--- src/rtl/lsu_pkg.sv ---
// Shared types and helpers for the load/store memory port.
package lsu_pkg;

  typedef enum logic [1:0] {
    SIZE_B,
    SIZE_H,
    SIZE_W,
    SIZE_D
  } size_e;

  typedef enum logic [2:0] {
    IDLE,
    RREQ,
    RWAIT,
    WREQ,
    WWAIT,
    RESP,
    ERR
  } state_e;

  // Bytes touched by an access of the given size starting at byte offset off.
  function automatic logic [7:0] byte_mask(input size_e size, input logic [2:0] off);
    logic [7:0] m;
    unique case (size)
      SIZE_B: m = 8'h01;
      SIZE_H: m = 8'h03;
      SIZE_W: m = 8'h0f;
      SIZE_D: m = 8'hff;
    endcase
    return m << off;
  endfunction

  function automatic logic is_misaligned(input size_e size, input logic [2:0] off);
    logic mis;
    unique case (size)
      SIZE_B: mis = 1'b0;
      SIZE_H: mis = off[0];
      SIZE_W: mis = |off[1:0];
      SIZE_D: mis = |off;
    endcase
    return mis;
  endfunction

endpackage

--- src/rtl/lsu_load_align.sv ---
// Load lane extraction: shift the addressed bytes down, then sign/zero extend.
module lsu_load_align
  import lsu_pkg::*;
(
  input  logic [63:0] rdata,
  input  logic [2:0]  off,
  input  size_e       size,
  input  logic        uns,
  output logic [63:0] result
);

  logic [63:0] shifted;

  always_comb begin
    shifted = rdata >> {off, 3'b000};
    result  = shifted;
    unique case (size)
      SIZE_B: result = {{56{~uns & shifted[7]}}, shifted[7:0]};
      SIZE_H: result = {{48{~uns & shifted[15]}}, shifted[15:0]};
      SIZE_W: result = {{32{~uns & shifted[31]}}, shifted[31:0]};
      SIZE_D: result = shifted;
    endcase
  end

endmodule

--- src/rtl/lsu_mem_port.sv ---
// Load/store initiator for a single-port word memory with one-cycle response.
// Sub-doubleword stores are done as read-modify-write of the containing word.
module lsu_mem_port
  import lsu_pkg::*;
#(
  parameter int unsigned DATA_WIDTH = 64,
  parameter int unsigned ADDR_WIDTH = 16
) (
  input  logic                  clk,
  input  logic                  rst,
  input  logic                  req_valid,
  output logic                  req_ready,
  input  logic                  req_wen,
  input  logic [ADDR_WIDTH+2:0] req_addr,
  input  logic [1:0]            req_size,
  input  logic                  req_unsigned,
  input  logic [DATA_WIDTH-1:0] req_wdata,
  output logic                  resp_valid,
  output logic [DATA_WIDTH-1:0] resp_rdata,
  output logic                  resp_error,
  output logic                  mem_valid,
  output logic                  mem_wen,
  output logic [ADDR_WIDTH-1:0] mem_addr,
  output logic [DATA_WIDTH-1:0] mem_wdata,
  input  logic                  mem_rvalid,
  input  logic [DATA_WIDTH-1:0] mem_rdata
);

  state_e          state_q, state_d;
  logic            wen_q;
  logic [2:0]      off_q;
  size_e           size_q;
  logic            uns_q;
  logic [63:0]     wdata_q;

  size_e           req_size_e;
  logic            accept;
  logic            rd_done;
  logic [7:0]      mask;
  logic [63:0]     wdata_shifted;
  logic [63:0]     merged;
  logic [63:0]     load_data;

  assign req_size_e = size_e'(req_size);
  assign req_ready  = (state_q == IDLE);
  assign accept     = req_ready && req_valid;
  assign rd_done    = (state_q == RWAIT) && mem_rvalid;

  always_comb begin
    state_d = state_q;
    unique case (state_q)
      IDLE: begin
        if (req_valid) begin
          if (is_misaligned(req_size_e, req_addr[2:0])) begin
            state_d = ERR;
          end else if (req_wen && (req_size_e == SIZE_D)) begin
            state_d = WREQ;
          end else begin
            state_d = RREQ;
          end
        end
      end
      RREQ:  state_d = RWAIT;
      RWAIT: if (mem_rvalid) state_d = wen_q ? WREQ : RESP;
      WREQ:  state_d = WWAIT;
      WWAIT: if (mem_rvalid) state_d = RESP;
      RESP:  state_d = IDLE;
      ERR:   state_d = IDLE;
      default: state_d = IDLE;
    endcase
  end

  // Masked bytes come from the shifted store data, the rest from the old word.
  always_comb begin
    mask          = byte_mask(size_q, off_q);
    wdata_shifted = wdata_q << {off_q, 3'b000};
    merged        = '0;
    for (int i = 0; i < 8; i++) begin
      merged[8*i +: 8] = mask[i] ? wdata_shifted[8*i +: 8] : mem_rdata[8*i +: 8];
    end
  end

  lsu_load_align u_load_align (
    .rdata  (mem_rdata),
    .off    (off_q),
    .size   (size_q),
    .uns    (uns_q),
    .result (load_data)
  );

  always_ff @(posedge clk) begin
    if (!rst) begin
      state_q    <= IDLE;
      wen_q      <= 1'b0;
      off_q      <= '0;
      size_q     <= SIZE_B;
      uns_q      <= 1'b0;
      wdata_q    <= '0;
      mem_valid  <= 1'b0;
      mem_wen    <= 1'b0;
      mem_addr   <= '0;
      mem_wdata  <= '0;
      resp_valid <= 1'b0;
      resp_rdata <= '0;
      resp_error <= 1'b0;
    end else begin
      state_q    <= state_d;
      // Outputs are registered from the next state so they align with it.
      mem_valid  <= (state_d == RREQ) || (state_d == WREQ);
      mem_wen    <= (state_d == WREQ);
      resp_valid <= (state_d == RESP) || (state_d == ERR);
      resp_error <= (state_d == ERR);
      resp_rdata <= (rd_done && !wen_q) ? load_data : '0;

      if (accept) begin
        wen_q    <= req_wen;
        off_q    <= req_addr[2:0];
        size_q   <= req_size_e;
        uns_q    <= req_unsigned;
        wdata_q  <= req_wdata;
        mem_addr <= req_addr[ADDR_WIDTH+2:3];
        if (req_wen && (req_size_e == SIZE_D)) begin
          mem_wdata <= req_wdata;
        end
      end

      if (rd_done && wen_q) begin
        mem_wdata <= merged;
      end
    end
  end

endmodule

--- config.mk ---
export PLATFORM = ihp-sg13g2
export DESIGN_NAME = lsu_mem_port
export DESIGN_NICKNAME = d
export VERILOG_FILES = /design/src/rtl/lsu_pkg.sv /design/src/rtl/lsu_load_align.sv /design/src/rtl/lsu_mem_port.sv
export SDC_FILE = /design/constraint.sdc
export NUM_CORES = 1
export LEC_CHECK = 0
export BUFFER_PORTS_ARGS = -buffer_cell sg13g2_buf_2
export CAP_MARGIN = 30
export CORE_ASPECT_RATIO = 0.75
export CORE_MARGIN = 24
export CORE_UTILIZATION = 45
export DETAILED_ROUTE_END_ITERATION = 10
export GPL_ROUTABILITY_DRIVEN = 0
export PLACE_DENSITY = 0.67
export SYNTH_ARGS = -nofsm -noshare
export SYNTH_HDL_FRONTEND = slang
export SYNTH_SLANG_ARGS = --single-unit
--- constraint.sdc ---
create_clock -name clk -period 1.7 [get_ports clk]
set_input_delay 0.51 -clock clk [delete_from_list [all_inputs] [get_ports clk]]
set_output_delay 0.51 -clock clk [all_outputs]
set_load 0.01 [all_outputs]
======== Yosys cells after proc, flatten, opt, wreduce, memory -nomap -nowiden ========
Cells that the tools add are included.
cells by class
  equal/unequal tests ..................... 14
  shifts and indexed selects .............. 3
  muxes and demuxes ....................... 23
  bitwise gates (word level) .............. 4
  reduce and logical (&&, ||, !) cells .... 17
operator list
  operator                                        number
  one-hot mux 64 bit (4 select lines)             1
  2-to-1 mux 64 bit                               3
  2-to-1 mux 8 bit                                8
  << shifter 64 x 6 -> 64 bit                     1
  >> shifter 64 x 6 -> 64 bit                     1
  one-hot mux 8 bit (4 select lines)              1
  2-to-1 mux 3 bit                                5
  one-hot mux 3 bit (5 select lines)              1
  == test 3 x 2 -> 1 bit (second input constant)  3
  == test 3 bit (second input constant)           3
  == test 2 bit (second input constant)           4
  << shifter 8 x 3 -> 8 bit                       1
  == test 3 x 1 -> 1 bit (second input constant)  2
  logical AND 1 bit                               5
  == test 2 x 1 -> 1 bit (second input constant)  2
  logical NOT 2 bit                               2
  one-hot mux 1 bit (4 select lines)              1
  AND reduction 2 bit                             2
  nonzero test 2 bit                              2
  bitwise AND 1 bit                               3
  logical NOT 3 bit                               1
  OR reduction 3 bit                              1
  logical OR 1 bit                                2
  2-to-1 mux 1 bit                                2
  4 further kinds                                 4
word-level totals
  register bits after elaboration ......... 222
  bits of input ports ..................... 155
  output and inout port bits .............. 149
  logic and storage cells ................. 74

======== Depth between registers and ports, before layout ========
Gate-level depths: netlist of the first run.
  depth in word-level cells ............... 9
  mapped depth ............................ 10

======== By module ========
From an unflattened synthesis of the first run, not the netlist that was laid out.
unflattened totals
  cell total of the unflattened synthesis .. 1531
  area, all modules ....................... 25704.8 um^2
modules (own cells, without submodules)
  module          times used  cells each  area each (um^2)  sequential area each (um^2)
  lsu_mem_port    1           1246        21797.4           10875.5
  lsu_load_align  1           285         3907.3            0.0

======== Worst setup path before layout of the first run ========
No wires, ideal clock.
  path kind ............................... in2reg
  from .................................... input mem_rdata[63]
  to ...................................... register resp_rdata[51]
  setup time .............................. 0.126 ns
  data arrival time ....................... 1.250 ns
  data required time ...................... 1.574 ns
  slack ................................... 0.324 ns
  stages .................................. 8
  path buffers ............................ 3
  cell sequence ........................... buf_2 > mux2_1 > a22oi_1 > o21ai_1 > buf_2 > buf_2 > a221oi_1 > a21oi_1
on the way
  longest elaborated chain between the ends .. 3
ends and longest elaborated chain
  element                                      line                                                              source
  from (decl)                                  lsu_mem_port.sv:26                                                input logic [DATA_WIDTH-1:0] mem_rdata
  >> shifter 64 x 6 -> 64 bit (*)              lsu_load_align.sv:15                                              shifted = rdata >> {off, 3'b000};
  bitwise AND 1 bit, on equally long branches  lsu_load_align.sv:20, lsu_load_align.sv:18, lsu_load_align.sv:19
  one-hot mux 64 bit (4 select lines) (*)      lsu_load_align.sv:17                                              unique case (size)
  to (signal assigned)                         lsu_mem_port.sv:113                                               resp_rdata <= (rd_done && !wen_q) ? load_data : '0;
  to (decl)                                    lsu_mem_port.sv:19                                                output logic [DATA_WIDTH-1:0] resp_rdata,
Mark *: on every way between the ends. The rest lies on a longest branch, timed or not. The select of a mux whose other input is x is not followed.
A chain may end at the register's enable or synchronous reset.

======== Final worst setup path of the first run ========
  from .................................... register off_q[0]
  to ...................................... register resp_rdata[54]
on the way
  longest elaborated chain between the ends .. 3
ends and longest elaborated chain
  element                                      line                                                              source
  from (decl)                                  lsu_mem_port.sv:31                                                logic [2:0] off_q;
  from (signal assigned)                       lsu_mem_port.sv:117                                               off_q <= req_addr[2:0];
  >> shifter 64 x 6 -> 64 bit (*)              lsu_load_align.sv:15
  bitwise AND 1 bit, on equally long branches  lsu_load_align.sv:20, lsu_load_align.sv:18, lsu_load_align.sv:19
  one-hot mux 64 bit (4 select lines) (*)      lsu_load_align.sv:17
Marked as above.

==> summary.txt, run 1 <==
Layout
  • Share of cells above drive strength 1: 18.6%
  • # diodes: 0
  • Final instance area: 33,000 sq um
  • Final #Nets: roughly 2,500
  • Syn-to-layout area delta: 21.5%

Power
  • Worst VDD drop: between 15 and 20 mV
  • Total power: about 16 mW
  • Leak: roughly 1800 nW
  • Pwr/cell area: 476 nW/um^2

Global routing
  • First-pass GRT wire length: 120,000 um
  • Vias in the first global route: ~15,000
  • Total grt overflow: 0
  • GRT Util Overall: 12.3%
  • Initial antenna violation count: 0
  • Largest net degree at the start of global routing: 9

Synthesis
  • Avg Synthesized Cell Area: roughly 16 sq um
  • Most numerous cell in the Yosys netlist: a21oi_1
  • Post-synth top flop: dfrbpq_1
  • Seq cells post-synth: 222
  • YS warnings: 1
  • Synth top area cells: dfrbpq_1 (40%), mux2_1 (11%), a21oi_1 (8.3%), o21ai_1 (4.7%), nand2_1 (4.6%)
  • Mapped cell area: around 27,000 sq um
  • Seq/Total Area, Yosys: between 40% and 50%
  • Count of different cell masters after synthesis: 36
  • Post-synthesis instance total: between 1,500 and 2,000
  • Yosys top cell by area: dfrbpq_1
  • Synth cell count leaders: a21oi_1 (248), dfrbpq_1 (222), nand2_1 (173), mux2_1 (171), o21ai_1 (141)
  • Area fraction of the dominant cell type after synthesis: 40.1%

Clock tree
  • CTS tree: done
  • Num CTS Buffers: 33
  • Clock Sinks: about 220
  • Post-cts sizing count: 0
  • Clock root buffer: buf_16
  • Htree depth: 2
  • Setup Buffers After CTS: 0
  • Skew-Pair Late Insertion Delay: approximately 0.26 ns
  • Clock Tree Buf Depth: 3
  • Hold_buf cts: 0
  • Clock-pin slew on the worst setup and hold paths: around 0.02 ns

Routing
  • Routed wire length: roughly 84,000 um
  • DRC: 0
  • Drt pass-1 iters: 5
  • DR vias: between 10,000 and 15,000
  • Wl on Metal2: between 30,000 and 40,000 um
  • Post-route ant nets: 0
  • Metal4 WL post-DR: about 5000 um
  • WL per Instance: approximately 36 um
  • Vias/cell: between 6 and 7
  • Uppermost routed layer: Metal5
  • Metal3 WL: around 40,000 um
  • Number of DRC markers in iteration 0: about 1,200

Die
  • Initial core utilization: between 40% and 50%
  • Core Area: 58,900 sq um
  • I/O pins: roughly 300
  • Die height: ~260 um
  • Row count: 55
  • Tap Cells: 0
  • Full die area: approximately 86,000 sq um
  • Chip width: between 300 and 400 um

Timing
  • Final worst path period share: 95.4%
  • Hold slack: ~0.3 ns
  • Hold Vio Cnt, Final: 0
  • Unrepaired setup endpoints after global routing: false
  • Post-route setup TNS: 0 ns
  • Min Tclk post-route: about 1.6 ns
  • Worst-Margin Slew: around 0.40 ns
  • Slew HR: a little over four fifths
  • Final-report setup violation count: 0
  • Max Slew Vio Count: 0
  • Max Clock Freq: 0.617 GHz
  • Max-fanout violation count: 0
  • Worst Clk Skew: 0.00744 ns

Placement
  • PortBufs: between 300 and 400
  • Dpl cell area: around 31,000 sq um
  • Final HPWL DP: between 70,000 and 80,000 um

Setup path
  • Setup CP Type: register to register
  • Worst stage delay on the critical path: approximately 0.29 ns
  • WP data arrival: roughly 1.8 ns
  • Max Fanout on Critical Path: 8
  • Required time worst endpoint: ~1.8 ns
  • Top delay family on crit path: compound AO/OA/AOI/OAI gates
  • Top cell by count, worst path: buf_4
  • Slowest CP cell: dfrbpq_1
  • Crit path launch type: register
  • Flop-to-flop setup slack: between 0.07 and 0.08 ns
  • Worst Setup End Kind: register
  • CP Cell Sequence: buf_2 -> buf_1 -> nor2b_1 -> a22oi_1 -> o21ai_1 -> buf_4 -> buf_4 -> a221oi_1 -> a21oi_1
  • WP buf/inv: 4

Hold path
  • Class of the worst hold path: register to register

Outcome
  • Status: completed

Job
  • Max Cap Viol: 0
worst register-to-register path, stage delays in order (launching register included):
cell and delay, ns:
dfrbpq_1 0.29, buf_2 0.20, buf_1 0.12, nor2b_1 0.06, a22oi_1 0.10, o21ai_1 0.19, buf_4 0.15, buf_4 0.10
a221oi_1 0.19, a21oi_1 0.11
cell usage in the layout, fill, tap and decap left out, types with 3 or more instances in the layout:
cell type,n
a21o_1,8
a21oi_1,248
a221oi_1,50
a22oi_1,58
and2_1,17
and3_1,3
buf_1,229
buf_16,34
buf_2,356
buf_4,10
buf_8,22
dfrbpq_1,221
inv_1,14
inv_2,4
mux2_1,171
mux4_1,14
nand2_1,173
nand2b_1,51
nand3_1,109
nand3b_1,18
nand4_1,9
nor2_1,103
nor2b_1,21
nor3_1,20
nor3_2,3
o21ai_1,141
or2_1,10
or3_1,4
tiehi,222
path summary, 6_finish.rpt:
check,to,cells past startpoint,from
min,mem_addr[8],2,mem_addr[8]
max reg2reg,resp_rdata[54],9,off_q[0]
max,resp_rdata[54],9,off_q[0]
min reg2reg,mem_addr[8],2,mem_addr[8]
cell families (layout without fill, tap and decap cells):
logic type      count (synthesis)  in the layout  synth area share (%)
compound gates                507            507                  18.5
other cells                     1            222                0.0267
mux                           185            185                  13.4
buf+inv                       273            669                  10.9
simple gates                  548            548                  17.0
flops                         222            222                  40.1
xor+xnor                        1              1                0.0535
where the power goes:
part | internal (mW) | switching (mW) | total (mW)
combinational | 1.46 | 2.06 | 3.52
clock | 2.83 | 1.54 | 4.37
sequential | 7.55 | 0.265 | 7.82
through the flow:
step                      worst slack (ns)  utilization [%]  std cells
after CTS                            0.108             56.0       2354
after global routing               0.00824             56.0       2354
after detailed placement           0.00408             53.5       2320
after global placement              0.0462             53.5       2320
final                               0.0787             56.0       2354
after floorplan                      0.324                -       1958
state kept, by name, indices dropped and copies added (netlist names):
signal / cells
mem_addr: 16
mem_valid: 1
mem_wdata: 64
mem_wen: 1
off_q: 3
resp_error: 1
resp_rdata: 64
resp_valid: 1
size_q: 2
state_q: 3
uns_q: 1
wdata_q: 64
wen_q: 1
routing by layer:
| metal | track usage, % | vias to the layer above |
|---|---|---|
| Metal1 | - | 7300 |
| Metal2 | 27.1 | 6933 |
| Metal3 | 21.3 | 655 |
| Metal4 | 0.923 | 43 |
| Metal5 | 0.290 | - |
area by class of cell:
type | count | area, sq um
flip-flops and latches | 222 | 10900
fillers | 3330 | 25900
repair buffers | 618 | 5600
clock inverters | 1 | 7.26
clock buffers | 33 | 1500
tie cells | 222 | 1610
multi-input cells | 1241 | 13300
inverters | 17 | 98.0
(Power assumes the default switching activity.)
==> run 2, diff against run 1 <==
Clock period 1.7 ns to 1.5 ns, I/O delays scaled along.
==> summary.txt, run 2 (synthesized netlist as in run 1, its figures left out) <==
Die
  • Initial core utilization: 46.1% (unchanged)
  • Row count: 55 (unchanged)
  • Tap Cells: 0 (unchanged)
  • Core Area: 58,900 sq um (unchanged)
  • Die height: 261 um (unchanged)
  • I/O pins: 304 (unchanged)
  • Chip width: 332 um (unchanged)
  • Full die area: 86,400 sq um (unchanged)

Setup path
  • CP Cell Sequence: buf_2 -> buf_2 -> buf_2 -> mux2_1 -> nand2_1 -> nand3_1 -> nand4_1 -> a21oi_1 (was buf_2 -> buf_1 -> nor2b_1 -> a22oi_1 -> o21ai_1 -> buf_4 -> buf_4 -> a221oi_1 -> a21oi_1)
  • WP buf/inv: 3 (was 4)
  • WP data arrival: 1.57 ns (was 1.75 ns)
  • Worst Setup End Kind: register (unchanged)
  • Required time worst endpoint: 1.62 ns (was 1.83 ns)
  • Worst stage delay on the critical path: 0.22 ns (was 0.29 ns)
  • Max Fanout on Critical Path: 8 (unchanged)
  • Top cell by count, worst path: buf_2 (was buf_4)
  • Top delay family on crit path: buffers and inverters (was compound AO/OA/AOI/OAI gates)
  • Crit path launch type: register (unchanged)
  • Crit path depth: 8 (was 9)
  • Slowest CP cell: dfrbpq_2 (was dfrbpq_1)
  • R2R depth: 8 (was 9)
  • Setup CP Type: register to register (unchanged)

Power
  • Sw frac: 24.6% (about the same)
  • Internal power: 13.8 mW (was 11.8 mW)
  • Clock power frac: 27.2% (was 27.8%)
  • Worst VDD drop: 12.0 mV (was 15.3 mV)
  • Combinational fraction of design power: 24.2% (was 22.4%)
  • Leak: 1740 nW (was 1790 nW)
  • Pwr/cell area: 533 nW/um^2 (was 476 nW/um^2)
  • Psw: 4.49 mW (was 3.87 mW)
  • Seq pwr share: 48.5% (was 49.8%)

Layout
  • Layout fillers: 3,273 (was 3,330)
  • Largest regs: mem_wdata (64), resp_rdata (64), wdata_q (64) (unchanged)
  • Share of cells above drive strength 1: 21.1% (was 18.6%)
  • Final #Nets: 2,581 (was 2,510)
  • Multi-input logic area: 13,300 sq um (about the same)
  • Commonest non-fill, non-tap cell in the layout: buf_2 (unchanged)
  • Most frequent cells in the layout: buf_2 (364), a21oi_1 (246), buf_1 (234), tiehi (222), dfrbpq_1 (218) (was buf_2 (356), a21oi_1 (248), buf_1 (229), tiehi (222), dfrbpq_1 (221))
  • Fin util: 58.1% (was 56.0%)
  • Final instance area: 34,200 sq um (was 33,000 sq um)
  • Fin cells: 2,425 (was 2,354)
  • Syn-to-layout area delta: 26.1% (was 21.5%)
  • Register area: 10,900 sq um (about the same)
  • # diodes: 0 (unchanged)

Timing
  • Worst-Margin Slew: 0.295 ns (was 0.405 ns)
  • Max-fanout violation count: 0 (unchanged)
  • Final-report setup violation count: 0 (unchanged)
  • Min Tclk post-route: 1.45 ns (was 1.62 ns)
  • Unrepaired setup endpoints after global routing: false (unchanged)
  • Final worst path period share: 96.8% (was 95.4%)
  • Max Clock Freq: 0.688 GHz (was 0.617 GHz)
  • Slew HR: 88.3% (was 83.9%)
  • Max Slew Vio Count: 0 (unchanged)
  • Hold Vio Cnt, Final: 0 (unchanged)
  • Worst Clk Skew: 0.00818 ns (was 0.00744 ns)
  • Final Worst Setup Slack: 0.0474 ns (was 0.0787 ns)

Hold path
  • Hold depth: 2 (unchanged)
  • Class of the worst hold path: register to register (unchanged)

Outcome
  • Status: completed (unchanged)

Clock tree
  • Clock Sinks: 222 (unchanged)
  • Clock-pin slew on the worst setup and hold paths: 0.03 ns (was 0.02 ns)
  • Clock Tree Buf Depth: 3 (unchanged)
  • Num CTS Buffers: 33 (unchanged)
  • Hold_buf cts: 0 (unchanged)
  • Clock root buffer: buf_16 (unchanged)
  • CTS tree: done (unchanged)
  • Htree depth: 2 (unchanged)
  • Skew-Pair Late Insertion Delay: 0.26 ns (about the same)

Placement
  • PortBufs: 303 (unchanged)
  • Pre-CTS setup slack: -0.0619 ns (was 0.00408 ns)
  • Final HPWL DP: 72,500 um (was 70,400 um)
  • Dpl cell area: 32,700 sq um (was 31,500 sq um)
  • Placed instance count: 2,390 (was 2,320)

Global routing
  • Largest net degree at the start of global routing: 9 (unchanged)
  • Total grt overflow: 0 (unchanged)
  • GRT Util Overall: 12.5% (was 12.3%)
  • First-pass GRT wire length: 122,000 um (was 120,000 um)
  • Vias in the first global route: 15,405 (was 15,064)
  • Initial antenna violation count: 0 (unchanged)

Routing
  • WL per Instance: 35.5 um (was 35.6 um)
  • Routed wire length: 86,000 um (was 83,900 um)
  • Vias/cell: 6.36 (was 6.34)
  • Drt pass-1 iters: 5 (unchanged)
  • Post-route ant nets: 0 (unchanged)
  • DR vias: 15,415 (was 14,931)
  • DRC: 0 (unchanged)
  • Number of DRC markers in iteration 0: 1,302 (was 1,194)

Job
  • Max Cap Viol: 0 (unchanged)
run 2: changes by cell type in the layout (fill, tap and decap cells not counted), moves of 3 or more:
cell      previous run  this run
buf_4               10        37
buf_2              356       364
buf_1              229       234
dfrbpq_2             1         4
buf_8               22        54
dfrbpq_1           221       218
run 2: layout make-up:
cell class / instances / share of cell area [%]
Timing Repair Buffer: 689 / 19.9
Tie cell: 222 / 4.71
Clock buffer: 33 / 4.37
Multi-Input combinational cell: 1241 / 38.9
Sequential cell: 222 / 31.8
Clock inverter: 1 / 0.0212
Inverter: 17 / 0.297
run 2: final timing paths:
path / slack [ns] / start / end
hold / removal: 0.29 / mem_addr[1] / mem_addr[1]
setup reg to reg: 0.05 / off_q[1] / resp_rdata[14]
setup / recovery: 0.05 / off_q[1] / resp_rdata[14]
hold reg to reg: 0.29 / mem_addr[1] / mem_addr[1]
run 2: through the flow:
stage | total power, mW | TNS (ns) | hold WS (ns)
4_1_cts | 18.1 | 0 | 0.296
6_report | 18.2 | 0 | 0.293
3_5_place_dp | 13.2 | -1.41 | 0.289
5_1_grt | 18.8 | 0 | 0.311
2_1_floorplan | 11.5 | 0 | 0.277
3_3_place_gp | 13.1 | -0.368 | 0.287
run 2: power by group through the flow:
stage / Sequential, mW / Combinational [mW] / Clock, mW
after floorplan: 8.73 / 2.80 / 0
after global placement: 8.89 / 4.17 / 0
after detailed placement: 8.90 / 4.26 / 0
after CTS: 8.84 / 4.29 / 5.01
after global routing: 8.88 / 4.71 / 5.23
final: 8.85 / 4.42 / 4.97
run 2: worst register-to-register path, stage delays in order (launching register included):
cell,delay [ns]
dfrbpq_2,0.22
buf_2,0.13
buf_2,0.14
buf_2,0.17
mux2_1,0.19
nand2_1,0.06
nand3_1,0.21
nand4_1,0.10
a21oi_1,0.10
run 2: per-layer routing:
layer / up-vias / part of all wire (%) / wire [um] / GRT usage (%)
Metal4: 49 / 6.2 / 5370 / 0.909
Metal2: 7209 / 45 / 39000 / 28.0
Metal3: 719 / 48 / 41000 / 21.7
Metal5: - / 0.70 / 602 / 0.0978
Metal1: 7438 / - / - / -
run 2: what timing repair did:
| item | 4_1_cts | 5_1_grt |
|---|---|---|
| gates resized for setup | 1 | 14 |
| pin swaps | 0 | 1 |
| endpoints found under the setup margin | 1 | 65 |
| setup buffers | 0 | 1 |
==> run 3, diff against run 2 <==
Settings changed: CORE_MARGIN 24 to default.
==> summary.txt, run 3 (synthesized netlist as in run 1, its figures left out) <==
Clock tree
  • Clock root buffer: buf_16 (unchanged)
  • Skew-Pair Late Insertion Delay: 0.26 ns (about the same)
  • Num CTS Buffers: 33 (unchanged)
  • Clock-pin slew on the worst setup and hold paths: 0.03 ns (about the same)
  • CTS tree: done (unchanged)
  • Clock Tree Buf Depth: 3 (unchanged)
  • Htree depth: 2 (unchanged)
  • Clock Sinks: 222 (unchanged)

Layout
  • Syn-to-layout area delta: 25.4% (was 26.1%)
  • Largest regs: mem_wdata (64), resp_rdata (64), wdata_q (64) (unchanged)
  • Fin util: 57.8% (was 58.1%)
  • Fin cells: 2,414 (was 2,425)
  • # diodes: 0 (unchanged)
  • Final #Nets: 2,570 (was 2,581)
  • Layout fillers: 3,266 (was 3,273)
  • Share of cells above drive strength 1: 21.7% (was 21.1%)
  • Commonest non-fill, non-tap cell in the layout: buf_2 (unchanged)
  • Final instance area: 34,000 sq um (was 34,200 sq um)
  • Most frequent cells in the layout: buf_2 (392), a21oi_1 (245), tiehi (222), dfrbpq_1 (221), buf_1 (205) (was buf_2 (364), a21oi_1 (246), buf_1 (234), tiehi (222), dfrbpq_1 (218))

Setup path
  • Worst stage delay on the critical path: 0.23 ns (was 0.22 ns)
  • WP data arrival: 1.58 ns (was 1.57 ns)
  • Required time worst endpoint: 1.63 ns (was 1.62 ns)
  • Max Fanout on Critical Path: 7 (was 8)
  • Setup CP Type: register to register (unchanged)
  • Top delay family on crit path: buffers and inverters (unchanged)
  • Slowest CP cell: dfrbpq_1 (was dfrbpq_2)
  • WP buf/inv: 4 (was 3)
  • Crit path launch type: register (unchanged)
  • Top cell by count, worst path: buf_1 (was buf_2)
  • CP Cell Sequence: buf_8 -> buf_1 -> nand2_1 -> a221oi_1 -> buf_2 -> nor2_2 -> buf_1 -> a21oi_1 -> a21oi_2 (was buf_2 -> buf_2 -> buf_2 -> mux2_1 -> nand2_1 -> nand3_1 -> nand4_1 -> a21oi_1)
  • Worst Setup End Kind: register (unchanged)

Global routing
  • GRT Util Overall: 13.5% (was 12.5%)
  • Initial antenna violation count: 0 (unchanged)
  • First-pass GRT wire length: 120,000 um (was 122,000 um)
  • Largest net degree at the start of global routing: 9 (unchanged)
  • Total grt overflow: 0 (unchanged)
  • Vias in the first global route: 15,398 (was 15,405)

Placement
  • Dpl cell area: 32,400 sq um (was 32,700 sq um)
  • PortBufs: 303 (unchanged)
  • Final HPWL DP: 70,400 um (was 72,500 um)
  • Placed instance count: 2,375 (was 2,390)

Routing
  • Vias/cell: 6.34 (was 6.36)
  • Post-route ant nets: 0 (unchanged)
  • Uppermost routed layer: Metal5 (unchanged)
  • DRC: 0 (unchanged)
  • Number of DRC markers in iteration 0: 1,138 (was 1,302)
  • Metal4 WL post-DR: 4540 um (was 5370 um)
  • Wl on Metal2: 39,000 um (about the same)
  • WL per Instance: 34.8 um (was 35.5 um)
  • Drt pass-1 iters: 5 (unchanged)
  • Metal3 WL: 39,700 um (was 41,000 um)
  • Routed wire length: 84,100 um (was 86,000 um)
  • DR vias: 15,294 (was 15,415)

Hold path
  • Class of the worst hold path: register to register (unchanged)

Timing
  • Hold Vio Cnt, Final: 0 (unchanged)
  • Final worst path period share: 96.5% (was 96.8%)
  • Unrepaired setup endpoints after global routing: true (was false)
  • Max Clock Freq: 0.691 GHz (was 0.688 GHz)
  • Min Tclk post-route: 1.45 ns (about the same)
  • Worst Clk Skew: 0.00799 ns (was 0.00818 ns)
  • Worst-Margin Slew: 0.407 ns (was 0.295 ns)
  • Max Slew Vio Count: 0 (unchanged)
  • Slew HR: 83.8% (was 88.3%)
  • Max-fanout violation count: 0 (unchanged)
  • Final-report setup violation count: 0 (unchanged)

Die
  • Tap Cells: 0 (unchanged)
  • I/O pins: 304 (unchanged)
  • Core Area: 58,900 sq um (unchanged)
  • Chip width: 319 um (was 332 um)
  • Initial core utilization: 46.1% (unchanged)
  • Die height: 248 um (was 261 um)
  • Full die area: 78,900 sq um (was 86,400 sq um)
  • Row count: 55 (unchanged)

Job
  • Max Cap Viol: 0 (unchanged)

Power
  • Pwr/cell area: 533 nW/um^2 (about the same)
  • Leak: 1750 nW (was 1740 nW)
  • Total power: 18.1 mW (was 18.2 mW)
  • Worst VDD drop: 17.1 mV (was 12.0 mV)

Outcome
  • Status: completed (unchanged)
-- run 3: cell count changes in the layout (fill, tap and decap cells not counted), sizes merged --
cell	previous run	this run
buf	722	711
-- run 3: power breakdown --
part	switching [mW]	internal, mW	total, mW
Sequential	0.296	8.56	8.85
Clock	1.79	3.20	4.99
Combinational	2.42	1.89	4.30
Total	4.50	13.6	18.1
-- run 3: worst paths after layout --
path | startpoint | endpoint | slack (ns) | cells after the start
worst max-delay path | off_q[0] | mem_wdata[54] | 0.05 | 9
worst max register to register | off_q[0] | mem_wdata[54] | 0.05 | 9
worst min-delay path | mem_addr[4] | mem_addr[4] | 0.29 | 2
worst min register to register | mem_addr[4] | mem_addr[4] | 0.29 | 2
-- run 3: worst min-delay path: cells and delay by family (launching register included) --
kind	cells	cell delay, ns
AO/OA/AOI/OAI	1	0.05
AND/OR/NAND/NOR	1	0.03
flip-flops	1	0.17
-- run 3: metal layers --
layer   vias to the layer above  GRT usage, %
Metal2                     7128          30.4
Metal1                     7420             -
Metal5                        -         0.277
Metal4                       60         0.763
Metal3                      686          23.2
-- run 3: final cells by class --
class | instances | area (sq um) | share of cell area (%)
Multi-Input combinational cell | 1241 | 13300 | 39.1
Sequential cell | 222 | 10900 | 32.0
Timing Repair Buffer | 678 | 6630 | 19.5
Tie cell | 222 | 1610 | 4.73
Clock buffer | 33 | 1500 | 4.40
Inverter | 17 | 98.0 | 0.288
Clock inverter | 1 | 7.26 | 0.0213
-- run 3: what timing repair did --
action | CTS | global route
pin swaps | 1 | 6
hold buffers | 0 | 0
endpoints found under the setup margin | 8 | 66
endpoints found under the hold margin | 0 | 0
gates resized for setup | 4 | 21
setup buffers | 0 | 5
-- run 3: through the flow --
stage / hold slack [ns] / TNS, ns / worst slack, ns
finish: 0.291 / 0 / 0.0525
floorplan: 0.277 / 0 / 0.184
global placement: 0.284 / -0.0623 / -0.0449
global route: 0.309 / -0.0791 / -0.0182
detailed placement: 0.287 / -2.81 / -0.152
CTS: 0.294 / 0 / 0.00209
